<file path="src/rtl/obf_seqgen.sv">
// ============================================================================
// obf_seqgen : expands one reference instruction into a LUT-driven sequence
// Rev 1.0
// ============================================================================
`default_nettype none

module obf_seqgen #(
   parameter int PPC_WIDTH     = 3,
   parameter int KEY_WIDTH     = 4,
   parameter int LUT_OUT_WIDTH = 16
) (
   input  logic                     clk,
   input  logic                     rst_n,
   input  logic                     obf_en_i,
   input  logic [KEY_WIDTH-1:0]     key_i,
   input  logic                     key_we_i,
   input  logic                     in_valid_i,
   output logic                     in_ready_o,
   input  logic [31:0]              in_insn_i,
   input  logic                     flush_i,
   output logic [5:0]               lut_idx_o,
   output logic [PPC_WIDTH-1:0]     lut_ppc_o,
   output logic [KEY_WIDTH-1:0]     lut_key_o,
   input  logic [LUT_OUT_WIDTH-1:0] lut_sub_i,
   input  logic [15:0]              lut_imm_i,
   output logic                     out_valid_o,
   input  logic                     out_ready_i,
   output logic [31:0]              out_insn_o,
   output logic                     out_first_o,
   output logic                     out_last_o,
   output logic                     out_skip_o,
   output logic                     ovf_o
);

   localparam logic [5:0] c_opc_alu   = 6'h38;
   localparam logic [5:0] c_opc_sfxx  = 6'h39;
   localparam logic [5:0] c_opc_sfxxi = 6'h2F;
   localparam logic [5:0] c_opc_movhi = 6'h06;
   localparam logic [5:0] c_opc_rfe   = 6'h09;

   localparam logic [2:0] c_type_n  = 3'd0;
   localparam logic [2:0] c_type_a  = 3'd1;
   localparam logic [2:0] c_type_i  = 3'd2;
   localparam logic [2:0] c_type_m  = 3'd3;
   localparam logic [2:0] c_type_f  = 3'd4;
   localparam logic [2:0] c_type_fi = 3'd5;

   typedef enum logic [0:0] {
      S_IDLE = 1'b0,
      S_RUN  = 1'b1
   } state_t;

   state_t                 state_q, state_d;
   logic [31:0]            insn_q, insn_d;
   logic                   en_q, en_d;
   logic [PPC_WIDTH-1:0]   ppc_q, ppc_d;
   logic [KEY_WIDTH-1:0]   key_q, key_d;
   logic [KEY_WIDTH-1:0]   pend_q, pend_d;
   logic                   pend_v_q, pend_v_d;
   logic                   ovf_q, ovf_d;

   logic                   w_run;
   logic                   w_ppc_max;
   logic                   w_lut_last;
   logic                   w_last;
   logic                   w_hs;
   logic                   w_in_ready;
   logic                   w_accept;
   logic                   w_seq_end;
   logic [2:0]             w_type;
   logic [11:0]            w_cmd;
   logic [5:0]             w_opc;
   logic [4:0]             w_rd, w_ra, w_rb;
   logic [4:0]             w_fd, w_fa, w_fb;
   logic [15:0]            w_src_imm, w_fi;
   logic [31:0]            w_word;
   logic                   w_skip;

   assign w_run      = (state_q == S_RUN);
   assign w_type     = lut_sub_i[LUT_OUT_WIDTH-1 -: 3];
   assign w_cmd      = lut_sub_i[12:1];
   assign w_lut_last = lut_sub_i[0];
   assign w_ppc_max  = (ppc_q == {PPC_WIDTH{1'b1}});

   // At the last pseudo-PC slot the sequence is cut short whatever the LUT says.
   assign w_last     = en_q ? (w_lut_last | w_ppc_max) : 1'b1;
   assign w_hs       = w_run & out_ready_i;
   assign w_in_ready = !flush_i & (!w_run | (w_hs & w_last));
   assign w_accept   = in_valid_i & w_in_ready;
   assign w_seq_end  = w_run & (flush_i | (w_hs & w_last));

   assign w_opc = insn_q[31:26];
   assign w_rd  = insn_q[25:21];
   assign w_ra  = insn_q[20:16];
   assign w_rb  = insn_q[15:11];

   always_comb begin
      w_fd      = w_cmd[3] ? 5'd0 : w_rd;
      w_fa      = 5'd0;
      w_fb      = 5'd0;
      w_src_imm = {w_rd, insn_q[10:0]};
      w_word    = insn_q;
      w_skip    = 1'b0;

      case (w_cmd[2:1])
         2'b00:   w_fa = w_ra;
         2'b01:   w_fa = w_rb;
         2'b10:   w_fa = w_rd;
         default: w_fa = 5'd0;
      endcase

      if ((w_type == c_type_f) || (w_type == c_type_fi)) begin
         case (w_cmd[4:3])
            2'b00:   w_fb = w_ra;
            2'b01:   w_fb = w_rb;
            default: w_fb = 5'd0;
         endcase
      end else begin
         w_fb = w_cmd[0] ? 5'd0 : w_rb;
      end

      if ((w_opc[5:4] == 2'b10) || (w_opc == c_opc_movhi) || (w_opc == c_opc_rfe))
         w_src_imm = insn_q[15:0];

      w_fi = w_cmd[5] ? lut_imm_i : (w_cmd[4] ? 16'd0 : w_src_imm);

      case (w_type)
         c_type_a:  w_word = {c_opc_alu, w_fd, w_fa, w_fb, 1'b0, w_cmd[11:8], 2'b00, w_cmd[7:4]};
         c_type_i:  w_word = {w_cmd[11:6], w_fd, w_fa, w_fi};
         c_type_m:  w_word = {w_cmd[11:6], w_fi[15:11], w_fa, w_fb, w_fi[10:0]};
         c_type_f:  w_word = {c_opc_sfxx, w_cmd[11:7], w_fa, w_fb, 11'd0};
         c_type_fi: w_word = {c_opc_sfxxi, w_cmd[11:7], w_fa, w_fi};
         default:   w_word = insn_q;
      endcase

      if ((w_type == c_type_i) || (w_type == c_type_m))
         w_skip = w_cmd[5];

      if (!en_q) begin
         w_word = insn_q;
         w_skip = 1'b0;
      end
   end

   always_comb begin
      state_d  = state_q;
      insn_d   = insn_q;
      en_d     = en_q;
      ppc_d    = ppc_q;
      key_d    = key_q;
      pend_d   = pend_q;
      pend_v_d = pend_v_q;
      ovf_d    = ovf_q;

      if (flush_i) begin
         state_d = S_IDLE;
         ppc_d   = '0;
      end else if (w_accept) begin
         state_d = S_RUN;
         insn_d  = in_insn_i;
         en_d    = obf_en_i;
         ppc_d   = '0;
      end else if (w_hs && w_last) begin
         state_d = S_IDLE;
         ppc_d   = '0;
      end else if (w_hs) begin
         ppc_d   = ppc_q + 1'b1;
      end

      if (!flush_i && w_hs && en_q && w_ppc_max && !w_lut_last)
         ovf_d = 1'b1;

      // Pending key lands at sequence end; a write in that same cycle overrides it
      // unless a new sequence is starting, in which case it waits for that one.
      if (w_seq_end && pend_v_q) begin
         key_d    = pend_q;
         pend_v_d = 1'b0;
      end
      if (key_we_i) begin
         if (!w_accept && (!w_run || w_seq_end)) begin
            key_d = key_i;
         end else begin
            pend_d   = key_i;
            pend_v_d = 1'b1;
         end
      end
   end

   always_ff @(posedge clk or negedge rst_n) begin
      if (!rst_n) begin
         state_q  <= S_IDLE;
         insn_q   <= '0;
         en_q     <= 1'b0;
         ppc_q    <= '0;
         key_q    <= '0;
         pend_q   <= '0;
         pend_v_q <= 1'b0;
         ovf_q    <= 1'b0;
      end else begin
         state_q  <= state_d;
         insn_q   <= insn_d;
         en_q     <= en_d;
         ppc_q    <= ppc_d;
         key_q    <= key_d;
         pend_q   <= pend_d;
         pend_v_q <= pend_v_d;
         ovf_q    <= ovf_d;
      end
   end

   assign in_ready_o  = w_in_ready;
   assign lut_idx_o   = insn_q[31:26];
   assign lut_ppc_o   = ppc_q;
   assign lut_key_o   = key_q;
   assign out_valid_o = w_run;
   assign out_insn_o  = w_run ? w_word : 32'd0;
   assign out_first_o = w_run & (!en_q | (ppc_q == '0));
   assign out_last_o  = w_run & w_last;
   assign out_skip_o  = w_run & w_skip;
   assign ovf_o       = ovf_q;

endmodule

`default_nettype wire

</file>
<file path="config.mk">
export PLATFORM = ihp-sg13g2
export DESIGN_NAME = obf_seqgen
export DESIGN_NICKNAME = d
export VERILOG_FILES = /design/src/rtl/obf_seqgen.sv
export SDC_FILE = /design/constraint.sdc
export NUM_CORES = 1
export LEC_CHECK = 0
export BUFFER_PORTS_ARGS = -buffer_cell sg13g2_buf_2
export CAP_MARGIN = 15
export CORE_MARGIN = 24
export CORE_UTILIZATION = 48
export DETAILED_ROUTE_END_ITERATION = 8
export PLACE_DENSITY = 0.76
export SETUP_SLACK_MARGIN = 0.4
export SLEW_MARGIN = 20
export SYNTH_ARGS = -nofsm -noshare
export SYNTH_HDL_FRONTEND = slang
export SYNTH_SLANG_ARGS = --single-unit
</file>
<file path="constraint.sdc">
create_clock -name clk -period 1.65 [get_ports clk]
set_input_delay 0.165 -clock clk [delete_from_list [all_inputs] [get_ports clk]]
set_output_delay 0.165 -clock clk [all_outputs]
set_load 0.01 [all_outputs]
</file>
# ---- Word level (Yosys, flattened, before mapping)
# Cells that the tools add are included.
dict set report classes {
  addsub 1
  mul 0
  div 0
  order_cmp 0
  n_eq_ne 12
  shift 0
  n_mux 27
  bitwise_logic 14
  reduce_logical 24
}
# op n
set op_table {}
lappend op_table {{32-bit one-hot mux with 5 select lines} 1}
lappend op_table {{32-bit 2-to-1 mux} 2}
lappend op_table {{16-bit 2-to-1 mux} 3}
lappend op_table {{5-bit 2-to-1 mux} 3}
lappend op_table {{5-bit one-hot mux with 3 select lines} 1}
lappend op_table {{3-bit 2-to-1 mux} 4}
lappend op_table {{4-bit 2-to-1 mux} 3}
lappend op_table {{5-bit one-hot mux with 2 select lines} 1}
lappend op_table {{3-bit == test, second input constant} 3}
lappend op_table {{1-bit 2-to-1 mux} 9}
lappend op_table {{1-bit bitwise AND} 8}
lappend op_table {{1-bit logical AND} 7}
lappend op_table {{3-bit by 2-bit == test with 1-bit output, second input constant} 2}
lappend op_table {{6-bit by 3-bit == test with 1-bit output, second input constant} 1}
lappend op_table {{6-bit by 4-bit == test with 1-bit output, second input constant} 1}
lappend op_table {{1-bit logical NOT} 5}
lappend op_table {{1-bit logical OR} 5}
lappend op_table {{2-bit by 1-bit == test with 1-bit output, second input constant} 2}
lappend op_table {{2-bit == test, second input constant} 2}
lappend op_table {{2-bit logical NOT} 2}
lappend op_table {{1-bit OR} 4}
lappend op_table {{2-bit AND reduction} 2}
lappend op_table {{4-bit nonzero test} 1}
lappend op_table {{3-bit by 1-bit adder with 3-bit output, second input constant} 1}
lappend op_table {{4 further kinds} 5}
dict set report word_totals {
  ff_bits 47
  latchBits 0
  ram_bits 0
  mem_bits_ro 0
  in_bits 75
  output_inout_bits 51
  wordCells 86
  mem_count 0
}

# ---- Logic depth before layout (Yosys ltp)
# Gate-level depths: netlist (run 1).
dict set report logic_depth {
  depth_word 11
  depth_mapped 8
  ltp_nobuf 5
}

# ---- Least setup slack after synthesis (run 1)
# No wires, ideal clock.
dict set report synth_timing {
  kind {register to register}
  start {register ppc_q[0] (netlist: lut_ppc_o[0])}
  end {register insn_q[12]}
  setup_time_ns 0.122
  t_arrival_ns 1.099
  required_ns 1.528
  setup_slack_ns 0.429
  path_stages_with_launch 9
  n_path_buf 3
  synth_period_minus_slack_ns 1.221
  cell_sequence {dfrbpq_1 > nand3_1 > buf_4 > a21o_2 > a21oi_2 > and2_2 > buf_16 > buf_16 > mux2_1}
}
dict set report synth_via {
  elab_chain_cells 8
}
# item line_no
set synth_rtl {}
lappend synth_rtl {{start, declared} 56} ;# logic [PPC_WIDTH-1:0] ppc_q, ppc_d;
lappend synth_rtl {{start signal, assigned} 203} ;# ppc_q <= ppc_d;
lappend synth_rtl {{3-bit == test} 83} ;# assign w_ppc_max = (ppc_q == {PPC_WIDTH{1'b1}});
lappend synth_rtl {{1-bit OR} 86} ;# assign w_last = en_q ? (w_lut_last | w_ppc_max) : 1'b1;
lappend synth_rtl {{1-bit 2-to-1 mux} 86}
lappend synth_rtl {{1-bit bitwise AND} 88} ;# assign w_in_ready = !flush_i & (!w_run | (w_hs & w_last));
lappend synth_rtl {{1-bit OR} 88}
lappend synth_rtl {{1-bit bitwise AND} 88}
lappend synth_rtl {{1-bit bitwise AND} 89} ;# assign w_accept = in_valid_i & w_in_ready;
lappend synth_rtl {{2-bit AND reduction (no source line)} -}
lappend synth_rtl {{end signal, assigned} 201} ;# insn_q <= insn_d;
lappend synth_rtl {{end, declared} 54} ;# logic [31:0] insn_q, insn_d;
# Every way passes these cells.
# A chain may end at the register's enable or synchronous reset.

# ---- Worst setup path in the final report (run 1)
dict set report layout_timing {
  start {register insn_q[28]}
  end {output out_insn_o[22]}
}
dict set report layout_via {
  elab_chain_cells 9
  word_cells_on_any_way 10
  classes_between {eq/ne: 2; mux: 6; reduce/logical: 2}
}
# item line_no
set layout_rtl {}
lappend layout_rtl {{6-bit by 3-bit == test with 1-bit output} 122} ;# if ((w_opc[5:4] == 2'b10) || (w_opc == c_opc_movhi) || (w_opc == c_opc_rfe))
lappend layout_rtl {{1-bit logical OR} 122}
lappend layout_rtl {{1-bit logical OR *} 122}
lappend layout_rtl {{16-bit 2-to-1 mux *} 122}
lappend layout_rtl {{16-bit 2-to-1 mux * (2 in series)} 125} ;# w_fi = w_cmd[5] ? lut_imm_i : (w_cmd[4] ? 16'd0 : w_src_imm);
lappend layout_rtl {{32-bit one-hot mux with 5 select lines *} 127} ;# case (w_type)
lappend layout_rtl {{32-bit 2-to-1 mux *} 139} ;# if (!en_q) begin
lappend layout_rtl {{32-bit 2-to-1 mux *} 216} ;# assign out_insn_o = w_run ? w_word : 32'd0;
lappend layout_rtl {{end, declared} 28} ;# output logic [31:0] out_insn_o,
# Every way passes the cells marked *; elsewhere a longest branch is shown, timed or not.

==> impl_metrics.json, run 1 <==
{
  "holdWs_ns": 0.109,
  "metal4_usage": 0.00414,
  "row_count": 29,
  "cts_buffers": 9,
  "cts_tree": "done",
  "stdcell_area_um2": 8430,
  "cp_slowest_cell": "dfrbpq_2",
  "path_clk_slew_ns": 0.04,
  "metal3_length_um": 7820,
  "grt_pass1_wl_um": 26200,
  "path_cells": "and2_1 > a221oi_1 > buf_2 > o21ai_1 > buf_2 > a21oi_1 > or3_1 > buf_2",
  "start_util": 0.501,
  "metal2_usage": 0.226,
  "layout.cells.most_common_list": "buf_2 (134), buf_1 (54), mux2_1 (46)",
  "final_nets": 684,
  "drt_pass1_iterations": 4,
  "antenna_found_initial": 0,
  "fillCellCount": 627,
  "drive_gt1_frac": 0.367,
  "grt-busiest-layer": "Metal2",
  "io_pins": 126,
  "crit_path_end_kind": "output pin",
  "slew_violations": 0,
  "synth_cell_types": 33,
  "die_area_um2": 26300,
  "ys_seq_area_frac": 0.367,
  "cp_slowest_stage_delay_ns": 0.20,
  "core_um2": 12500,
  "gp_congestion": 0.549,
  "clock-skew-final_ns": 0.00650,
  "routed_wl_um": 18500,
  "max_freq_mhz": 691,
  "maxCapViolCount": 0,
  "post-route-period-util": 0.877,
  "power.density_nw_per_um2": 394,
  "cp_num_buf_inv": 3,
  "syn_nets": 492,
  "synth_area_um2": 6270,
  "dieHeight_um": 162,
  "overflow": 0,
  "finish.utilization": 0.673,
  "routed_via_density": 6.36,
  "antennaDiodeCount": 0,
  "yosysWarnings": 1,
  "ys_ff_latch": 47,
  "place_area_um2": 7170,
  "drc": 0,
  "vdd_ir_drop_max_uv": 3830,
  "rsz0062_at_grt": "yes",
  "cts_num_sinks": 47,
  "wl_metal2_um": 9390,
  "syn_inst": 417,
  "wl_metal4_um": 1290,
  "hold_violations": 0,
  "dp_hpwl_um": 13900,
  "critPathRequiredTime_ns": 1.48,
  "die_w_um": 162,
  "clock_latency_ns": 0.23,
  "period_minus_slack_ns": 1.45,
  "tap_cells": 0,
  "grt_pass1_vias": 3746,
  "final_common_cell": "buf_2",
  "grtUsagemetal3": 0.138,
  "postSynthAreaPerCell_um2": 15.0,
  "syn2layout_area_growth_pct": 34.4,
  "drtIter0Drc": 358,
  "leakage_nw": 320,
  "reg2reg_setup_slack_ns": 0.31,
  "hp-class": "input pin to flop",
  "synth_flop_cell": "dfrbpq_1",
  "holdBufCountCts": 0,
  "arrival_ns": 1.28,
  "drv_fanout": 0,
  "setup_viol": 0,
  "io_buffers": 125,
  "cp-start-kind": "flop",
  "criticalPathCategory": "flop to output pin",
  "crit_top_cell": "buf_2",
  "ctsHtreeMaxLevel": 3,
  "relSlewSlack": 0.887,
  "wl_per_cell_um": 30.5,
  "vias": 3864,
  "synth_area_leader_cell": "dfrbpq_1",
  "status": "completed",
  "ant_nets": 0,
  "tns_ns": 0,
  "path_max_fanout": 5,
  "synth_top_area_frac": 0.367,
  "cts_root_buf": "buf_4",
  "grt_max_degree": 9,
  "grt_use_total": 0.0892,
  "yosys-top-cells-area": "dfrbpq_1 (37%), mux2_1 (13%), a21oi_1 (4.9%)",
  "clockBufferDepth": 2,
  "cp_top_family": "buffers and inverters",
  "tightest_slew_ns": 0.283
}
## what timing repair did
action | in CTS | in global routing
gates resized for setup | 44 | 63
endpoints found under the setup margin | 71 | 71
pin swaps | 27 | 29
setup buffers | 34 | 23
## state kept, by name, indices dropped and copies added, names as in the netlist
signal	cells
insn_q	32
lut_key_o	4
pend_q	4
lut_ppc_o	3
en_q	1
out_valid_o	1
ovf_o	1
pend_v_q	1
## metal layers
layer,vias to the layer above,share of wire
Metal5,-,0.0017
Metal4,2,0.070
Metal3,220,0.42
Metal2,1770,0.51
Metal1,1872,-
## cell families after synthesis
kind of cell           count (synthesis)  share of synthesized area
multiplexers                          49                      0.143
buffers and inverters                 74                      0.115
AO/OA/AOI/OAI                        105                      0.169
flip-flops                            47                      0.367
AND/OR/NAND/NOR                      142                      0.207
## area by class of cell
type	count	area (µm²)	area share
clock inverter	1	5.44	0.000646
clock buffer	9	131	0.0155
sequential	47	2320	0.275
inverter	36	201	0.0239
timing repair buffer	219	2370	0.281
multi-input combinational	296	3400	0.404
## stage by stage
stage	setup WS [ns]	cells	power [mW]
after global routing	0.118	608	3.47
after detailed placement	0.111	541	2.64
after CTS	0.247	585	3.16
after floorplan	0.429	417	2.36
final	0.203	608	3.32
after global placement	0.137	541	2.62
## path summary, 6_finish.rpt
kind | endpoint | startpoint | cells past startpoint
max | out_insn_o[22] | insn_q[28] | 8
min | lut_ppc_o[0] | flush_i | 2
max reg2reg | insn_q[29] | en_q | 9
min reg2reg | pend_v_q | pend_v_q | 2
max in group asynchronous | insn_q[10] | rst_n | 3
min in group asynchronous | pend_q[3] | rst_n | 1
## synthesized netlist by cell type, drive strengths merged (13+ instances only)
master / instances
nor3: 26
nand2b: 13
nor2: 20
mux2: 49
a21oi: 35
dfrbpq: 47
inv: 36
nand2: 20
o21ai: 33
nor2b: 15
nand3: 13
buf: 38
a22oi: 26
## where the power goes
group	internal (mW)	switching, mW
Sequential	1.77	0.118
Combinational	0.533	0.449
Clock	0.202	0.243
## worst register-to-register path, stage by stage, from the launching register on
cell and delay [ns]:
dfrbpq_2 0.22, buf_2 0.09, buf_1 0.06, nor2b_2 0.09, a21o_2 0.15, a21oi_2 0.08
and2_2 0.18, buf_1 0.11, buf_1 0.08, mux2_2 0.17
Power figures use the tool's default switching activity.
==> run 2: changes to the inputs <==
--- a/config.mk
+++ b/config.mk
@@ -5,12 +5,13 @@
 export SDC_FILE = /design/constraint.sdc
 export NUM_CORES = 1
 export LEC_CHECK = 0
-export BUFFER_PORTS_ARGS = -buffer_cell sg13g2_buf_2
 export CAP_MARGIN = 15
 export CORE_MARGIN = 24
-export CORE_UTILIZATION = 48
+export CORE_UTILIZATION = 64
 export DETAILED_ROUTE_END_ITERATION = 8
-export PLACE_DENSITY = 0.76
+export DONT_BUFFER_PORTS = 1
+export PLACE_DENSITY = 0.82
+export REMOVE_ABC_BUFFERS = 1
 export SETUP_SLACK_MARGIN = 0.4
 export SLEW_MARGIN = 20
 export SYNTH_ARGS = -nofsm -noshare
==> run 2 against run 1 <==
Compared with the run above: utilization is 6.7 points higher; sequential power is essentially flat; combinational power decreased by 31%; clock power down 2%; clock skew decreased by 0.0017 ns; final area fell by 18%; via count down 14%; maximum frequency decreased by 1.0%; wire length shrank 12%.
==> impl_metrics.json, run 2 (synthesis results as in run 1) <==
{
  "status": "completed",
  "maxCapViolCount": 0,
  "tns_ns": 0,
  "crit_path_end_kind": "output pin",
  "drtIter0Drc": 458,
  "cts_num_sinks": 47,
  "largest_reg_flops": 32,
  "dpl_worst_slack_ns": 0.166,
  "io_pins": 126,
  "slew_violations": 0,
  "dp_hpwl_um": 12000,
  "max_freq_mhz": 684,
  "p_sw_mw": 0.701,
  "path_cells": "and2_1 > a221oi_1 > buf_2 > o21ai_1 > buf_4 > a21oi_1 > or3_1",
  "wl_per_cell_um": 35.9,
  "clock_latency_ns": 0.23,
  "drc": 0,
  "grt_pass1_wl_um": 22600,
  "multi_input_area_um2": 3390,
  "cts_root_buf": "buf_4",
  "grt_pass1_vias": 3004,
  "arrival_ns": 1.30,
  "dieHeight_um": 147,
  "netSwitchingFraction": 0.231,
  "fillCellCount": 383,
  "core_um2": 9340,
  "metal4_usage": 0.00339,
  "layout.cells.most_common_list": "mux2_1 (46), dfrbpq_1 (38), inv_1 (34)",
  "cp_slowest_cell": "dfrbpq_2",
  "largest-register": "insn_q",
  "io_buffers": 0,
  "grt_use_total": 0.0956,
  "post-route-period-util": 0.886,
  "metal2_usage": 0.240,
  "drv_fanout": 0,
  "cp_num_buf_inv": 2,
  "clkPwrFrac": 0.145,
  "period_minus_slack_ns": 1.46,
  "hp-class": "input pin to asynchronous set/reset pin",
  "cts_buffers": 9,
  "comb_power_share": 0.224,
  "path_clk_slew_ns": 0.04,
  "syn2layout_area_growth_pct": 10.3,
  "cp_slowest_stage_delay_ns": 0.24,
  "p_int_mw": 2.34,
  "seqPwrFrac": 0.631,
  "setup_viol": 0,
  "ctsHtreeMaxLevel": 3,
  "final_nets": 532,
  "tap_cells": 0,
  "setup_ws_ns": 0.188,
  "ant_nets": 0,
  "criticalPathCategory": "flop to output pin",
  "path_max_fanout": 5,
  "relSlewSlack": 0.890,
  "critPathRequiredTime_ns": 1.48,
  "clock-skew-final_ns": 0.00476,
  "leakage_nw": 207,
  "routed_via_density": 7.30,
  "die_area_um2": 21600,
  "routed_wl_um": 16400,
  "final_common_cell": "mux2_1",
  "hold_violations": 0,
  "antenna_found_initial": 0,
  "clockBufferDepth": 2,
  "start_util": 0.671,
  "cts_tree": "done",
  "cp-start-kind": "flop",
  "tightest_slew_ns": 0.277,
  "finish.utilization": 0.740,
  "grt_max_degree": 48,
  "regArea_um2": 2320,
  "drt_pass1_iterations": 5,
  "cp_top_family": "simple AND/OR/NAND/NOR gates",
  "grtUsagemetal3": 0.149,
  "rsz0062_at_grt": "yes",
  "power.density_nw_per_um2": 439,
  "antennaDiodeCount": 0,
  "gp_congestion": 0.553,
  "overflow": 0,
  "drive_gt1_frac": 0.211,
  "vdd_ir_drop_max_uv": 7330,
  "holdWs_ns": 0.0400,
  "row_count": 25,
  "vias": 3331,
  "die_w_um": 147,
  "grt-busiest-layer": "Metal2"
}
## run 2: final cells by class
class,instances,area share
inverter,36,0.0291
clock buffer,9,0.0189
clock inverter,1,0.000787
sequential,47,0.335
timing repair buffer,67,0.127
multi-input combinational,296,0.489
## run 2: final timing paths
| path | start | endpoint | slack [ns] | cells past startpoint |
|---|---|---|---|---|
| setup / recovery | insn_q[29] | out_insn_o[24] | 0.19 | 7 |
| hold / removal | rst_n | lut_key_o[2] | 0.04 | 0 |
| setup reg to reg | en_q | insn_q[21] | 0.33 | 9 |
| hold reg to reg | pend_v_q | pend_v_q | 0.31 | 2 |
| max in group asynchronous | rst_n | insn_q[29] | 1.58 | 0 |
| min in group clk | in_insn_i[20] | insn_q[20] | 0.06 | 1 |
## run 2: layer usage
layer,share of wire,wire length [µm]
Metal2,0.50,8210
Metal3,0.43,7000
Metal4,0.071,1160
Metal5,0.00055,9
## run 2: metrics by stage
step | instances | power, mW | area (µm²)
2_1_floorplan | 379 | 2.27 | 5750
3_3_place_gp | 403 | 2.42 | 5960
3_5_place_dp | 403 | 2.45 | 5960
4_1_cts | 432 | 2.94 | 6460
5_1_grt | 456 | 3.16 | 6920
6_report | 456 | 3.04 | 6920
## run 2: timing repair
action / 4_1_cts / 5_1_grt
resized for setup: 42 / 35
hold endpoints to repair: 3 / 0
pin swaps: 23 / 28
hold buffers: 1 / 0
setup endpoints to repair: 65 / 67
setup buffers: 18 / 24
## run 2: worst register-to-register path, delay by kind of cell, from the launching register on
kind,cells,stage delay (ns)
AO/OA/AOI/OAI,2,0.23
buffers and inverters,4,0.35
flip-flops,1,0.21
multiplexers,1,0.17
AND/OR/NAND/NOR,2,0.24
## run 2: power groups by stage
| stage | clock network [mW] | logic [mW] | registers, mW |
|---|---|---|---|
| after floorplan | 0 | 0.404 | 1.87 |
| after global placement | 0 | 0.504 | 1.92 |
| after detailed placement | 0 | 0.523 | 1.92 |
| after CTS | 0.441 | 0.583 | 1.91 |
| after global routing | 0.490 | 0.733 | 1.94 |
| final | 0.439 | 0.680 | 1.92 |
==> run 3: changes to the inputs <==
==> constraint.sdc (replaced) <==
create_clock -name clk -period 1.44 [get_ports clk]
set_input_delay 0.144 -clock clk [delete_from_list [all_inputs] [get_ports clk]]
set_output_delay 0.144 -clock clk [all_outputs]
set_load 0.01 [all_outputs]
==> run 3 against run 2 <==
Compared with the run above: setup slack lost 0.18 ns; non-clock buffer count grew 2; utilization grew 2.4 points; hold slack lost 0.024 ns; clock skew grew 0.0017 ns; first-iteration DRC count shrank 12%; global-route usage grew 0.20 points; critical path type unchanged; largest power group unchanged.
==> impl_metrics.json, run 3 (synthesis results as in run 1) <==
{
  "status": "completed",
  "p_int_mw": 2.74,
  "hp-class": "input pin to asynchronous set/reset pin",
  "final_nets": 534,
  "cts_root_buf": "buf_4",
  "rsz0062_at_grt": "yes",
  "p_sw_mw": 0.838,
  "arrival_ns": 1.29,
  "largest-register": "insn_q",
  "drive_gt1_frac": 0.262,
  "setup_viol": 0,
  "crit_path_end_kind": "output pin",
  "vdd_ir_drop_max_uv": 4780,
  "path_clk_slew_ns": 0.05,
  "reg2reg_setup_slack_ns": 0.10,
  "gp_congestion": 0.554,
  "die_w_um": 147,
  "relSlewSlack": 0.886,
  "r2r-end": "insn_q[19]",
  "ctsHtreeMaxLevel": 3,
  "core_um2": 9340,
  "io_pins": 126,
  "ant_nets": 0,
  "drc": 0,
  "post-route-period-util": 0.994,
  "syn2layout_area_growth_pct": 13.9,
  "cp_slowest_cell": "dfrbpq_1",
  "maxCapViolCount": 0,
  "wl_metal2_um": 8130,
  "rr_worst_depth": 9,
  "finalPower_mw": 3.58,
  "routed_via_density": 7.35,
  "criticalPathCategory": "flop to output pin",
  "clockBufferDepth": 2,
  "largest_reg_flops": 32,
  "finish.utilization": 0.764,
  "period_minus_slack_ns": 1.43,
  "path_max_fanout": 5,
  "die_area_um2": 21600,
  "dp_hpwl_um": 12200,
  "cts_tree": "done",
  "grt_pass1_wl_um": 23400,
  "leakage_nw": 196,
  "drtIter0Drc": 402,
  "grt_pass1_vias": 3080,
  "final_common_cell": "mux2_1",
  "tightest_slew_ns": 0.286,
  "antenna_found_initial": 0,
  "wl_per_cell_um": 36.7,
  "comb_power_share": 0.248,
  "max_freq_mhz": 699,
  "row_count": 25,
  "seqPwrFrac": 0.609,
  "overflow": 0,
  "critPathRequiredTime_ns": 1.30,
  "path_cells": "and2_1 > a221oi_1 > buf_2 > or2_2 > a221oi_1 > o21ai_1 > buf_2",
  "grt_use_total": 0.0976,
  "start_util": 0.671,
  "r2r-start": "en_q",
  "cp_top_family": "compound AO/OA/AOI/OAI gates",
  "netSwitchingFraction": 0.234,
  "clkPwrFrac": 0.142,
  "clock-skew-final_ns": 0.00649,
  "layout.cells.most_common_list": "mux2_1 (46), dfrbpq_1 (41), inv_1 (34)",
  "metal3_length_um": 7270,
  "drv_fanout": 0,
  "tap_cells": 0,
  "routed_wl_um": 16800,
  "cp_num_buf_inv": 2,
  "vias": 3368,
  "clock_latency_ns": 0.23,
  "cts_num_sinks": 47,
  "power.density_nw_per_um2": 501,
  "cts_buffers": 9,
  "drt_pass1_iterations": 4,
  "hold_violations": 0,
  "cp_slowest_stage_delay_ns": 0.20,
  "dieHeight_um": 147,
  "io_buffers": 0,
  "antennaDiodeCount": 0,
  "wl_metal4_um": 1420,
  "grt_max_degree": 48,
  "slew_violations": 0,
  "cp-start-kind": "flop"
}
run 3: routing by layer:
| metal | global-route usage | up-vias | part of all wire |
|---|---|---|---|
| Metal1 | - | 1569 | - |
| Metal4 | 0.00698 | 2 | 0.084 |
| Metal3 | 0.154 | 223 | 0.43 |
| Metal5 | 0 | - | 0.000059 |
| Metal2 | 0.240 | 1574 | 0.48 |
run 3: through the flow:
stage                     hold slack, ns  setup TNS [ns]  std cells  instance area [µm²]  worst slack, ns
after floorplan                    0.203               0        379                 5750           0.0243
after global placement             0.207               0        408                 5980            0.118
after detailed placement           0.210               0        408                 5980           0.0808
after CTS                         0.0299               0        449                 6770           0.0351
after global routing             0.00755          -0.304        458                 7140          -0.0487
final                             0.0164               0        458                 7140          0.00888
run 3: power by group through the flow:
stage | Combinational (mW) | Clock [mW] | Sequential [mW]
floorplan | 0.463 | 0 | 2.14
global placement | 0.600 | 0 | 2.18
detailed placement | 0.625 | 0 | 2.18
CTS | 0.767 | 0.513 | 2.17
global route | 0.948 | 0.566 | 2.20
finish | 0.888 | 0.508 | 2.18
run 3: worst max-delay path by stage:
stage	startpoint	depth (start not counted)	endpoint	slack (ns)
after CTS	insn_q[26]	7	out_insn_o[14]	0.04
after global routing	insn_q[28]	7	out_insn_o[25]	-0.05
after detailed placement	en_q	5	out_insn_o[25]	0.08
final	insn_q[28]	7	out_insn_o[14]	0.009
after floorplan	lut_ppc_o[0]	5	insn_q[0]	0.02
after global placement	en_q	5	out_insn_o[25]	0.12
run 3: worst register-to-register path, stage by stage (launching register included):
cell and delay (ns):
dfrbpq_2 0.21, buf_2 0.09, buf_8 0.07, nor2b_2 0.08
a21o_2 0.14, a21oi_2 0.09, and2_2 0.19, buf_2 0.11
buf_8 0.08, mux2_1 0.16
run 3: what timing repair did:
action | CTS | global route
setup buffers | 30 | 9
endpoints found under the hold margin | 3 | 0
gates resized for setup | 65 | 45
endpoints found under the setup margin | 79 | 82
pin swaps | 31 | 20
hold buffers | 1 | 0
run 3: layout make-up:
type / instances / area [µm²]
Sequential cell: 47 / 2310
Timing Repair Buffer: 69 / 992
Clock buffer: 9 / 131
Multi-Input combinational cell: 296 / 3490
Fill cell: 382 / 2200
Inverter: 36 / 212
Clock inverter: 1 / 5.44
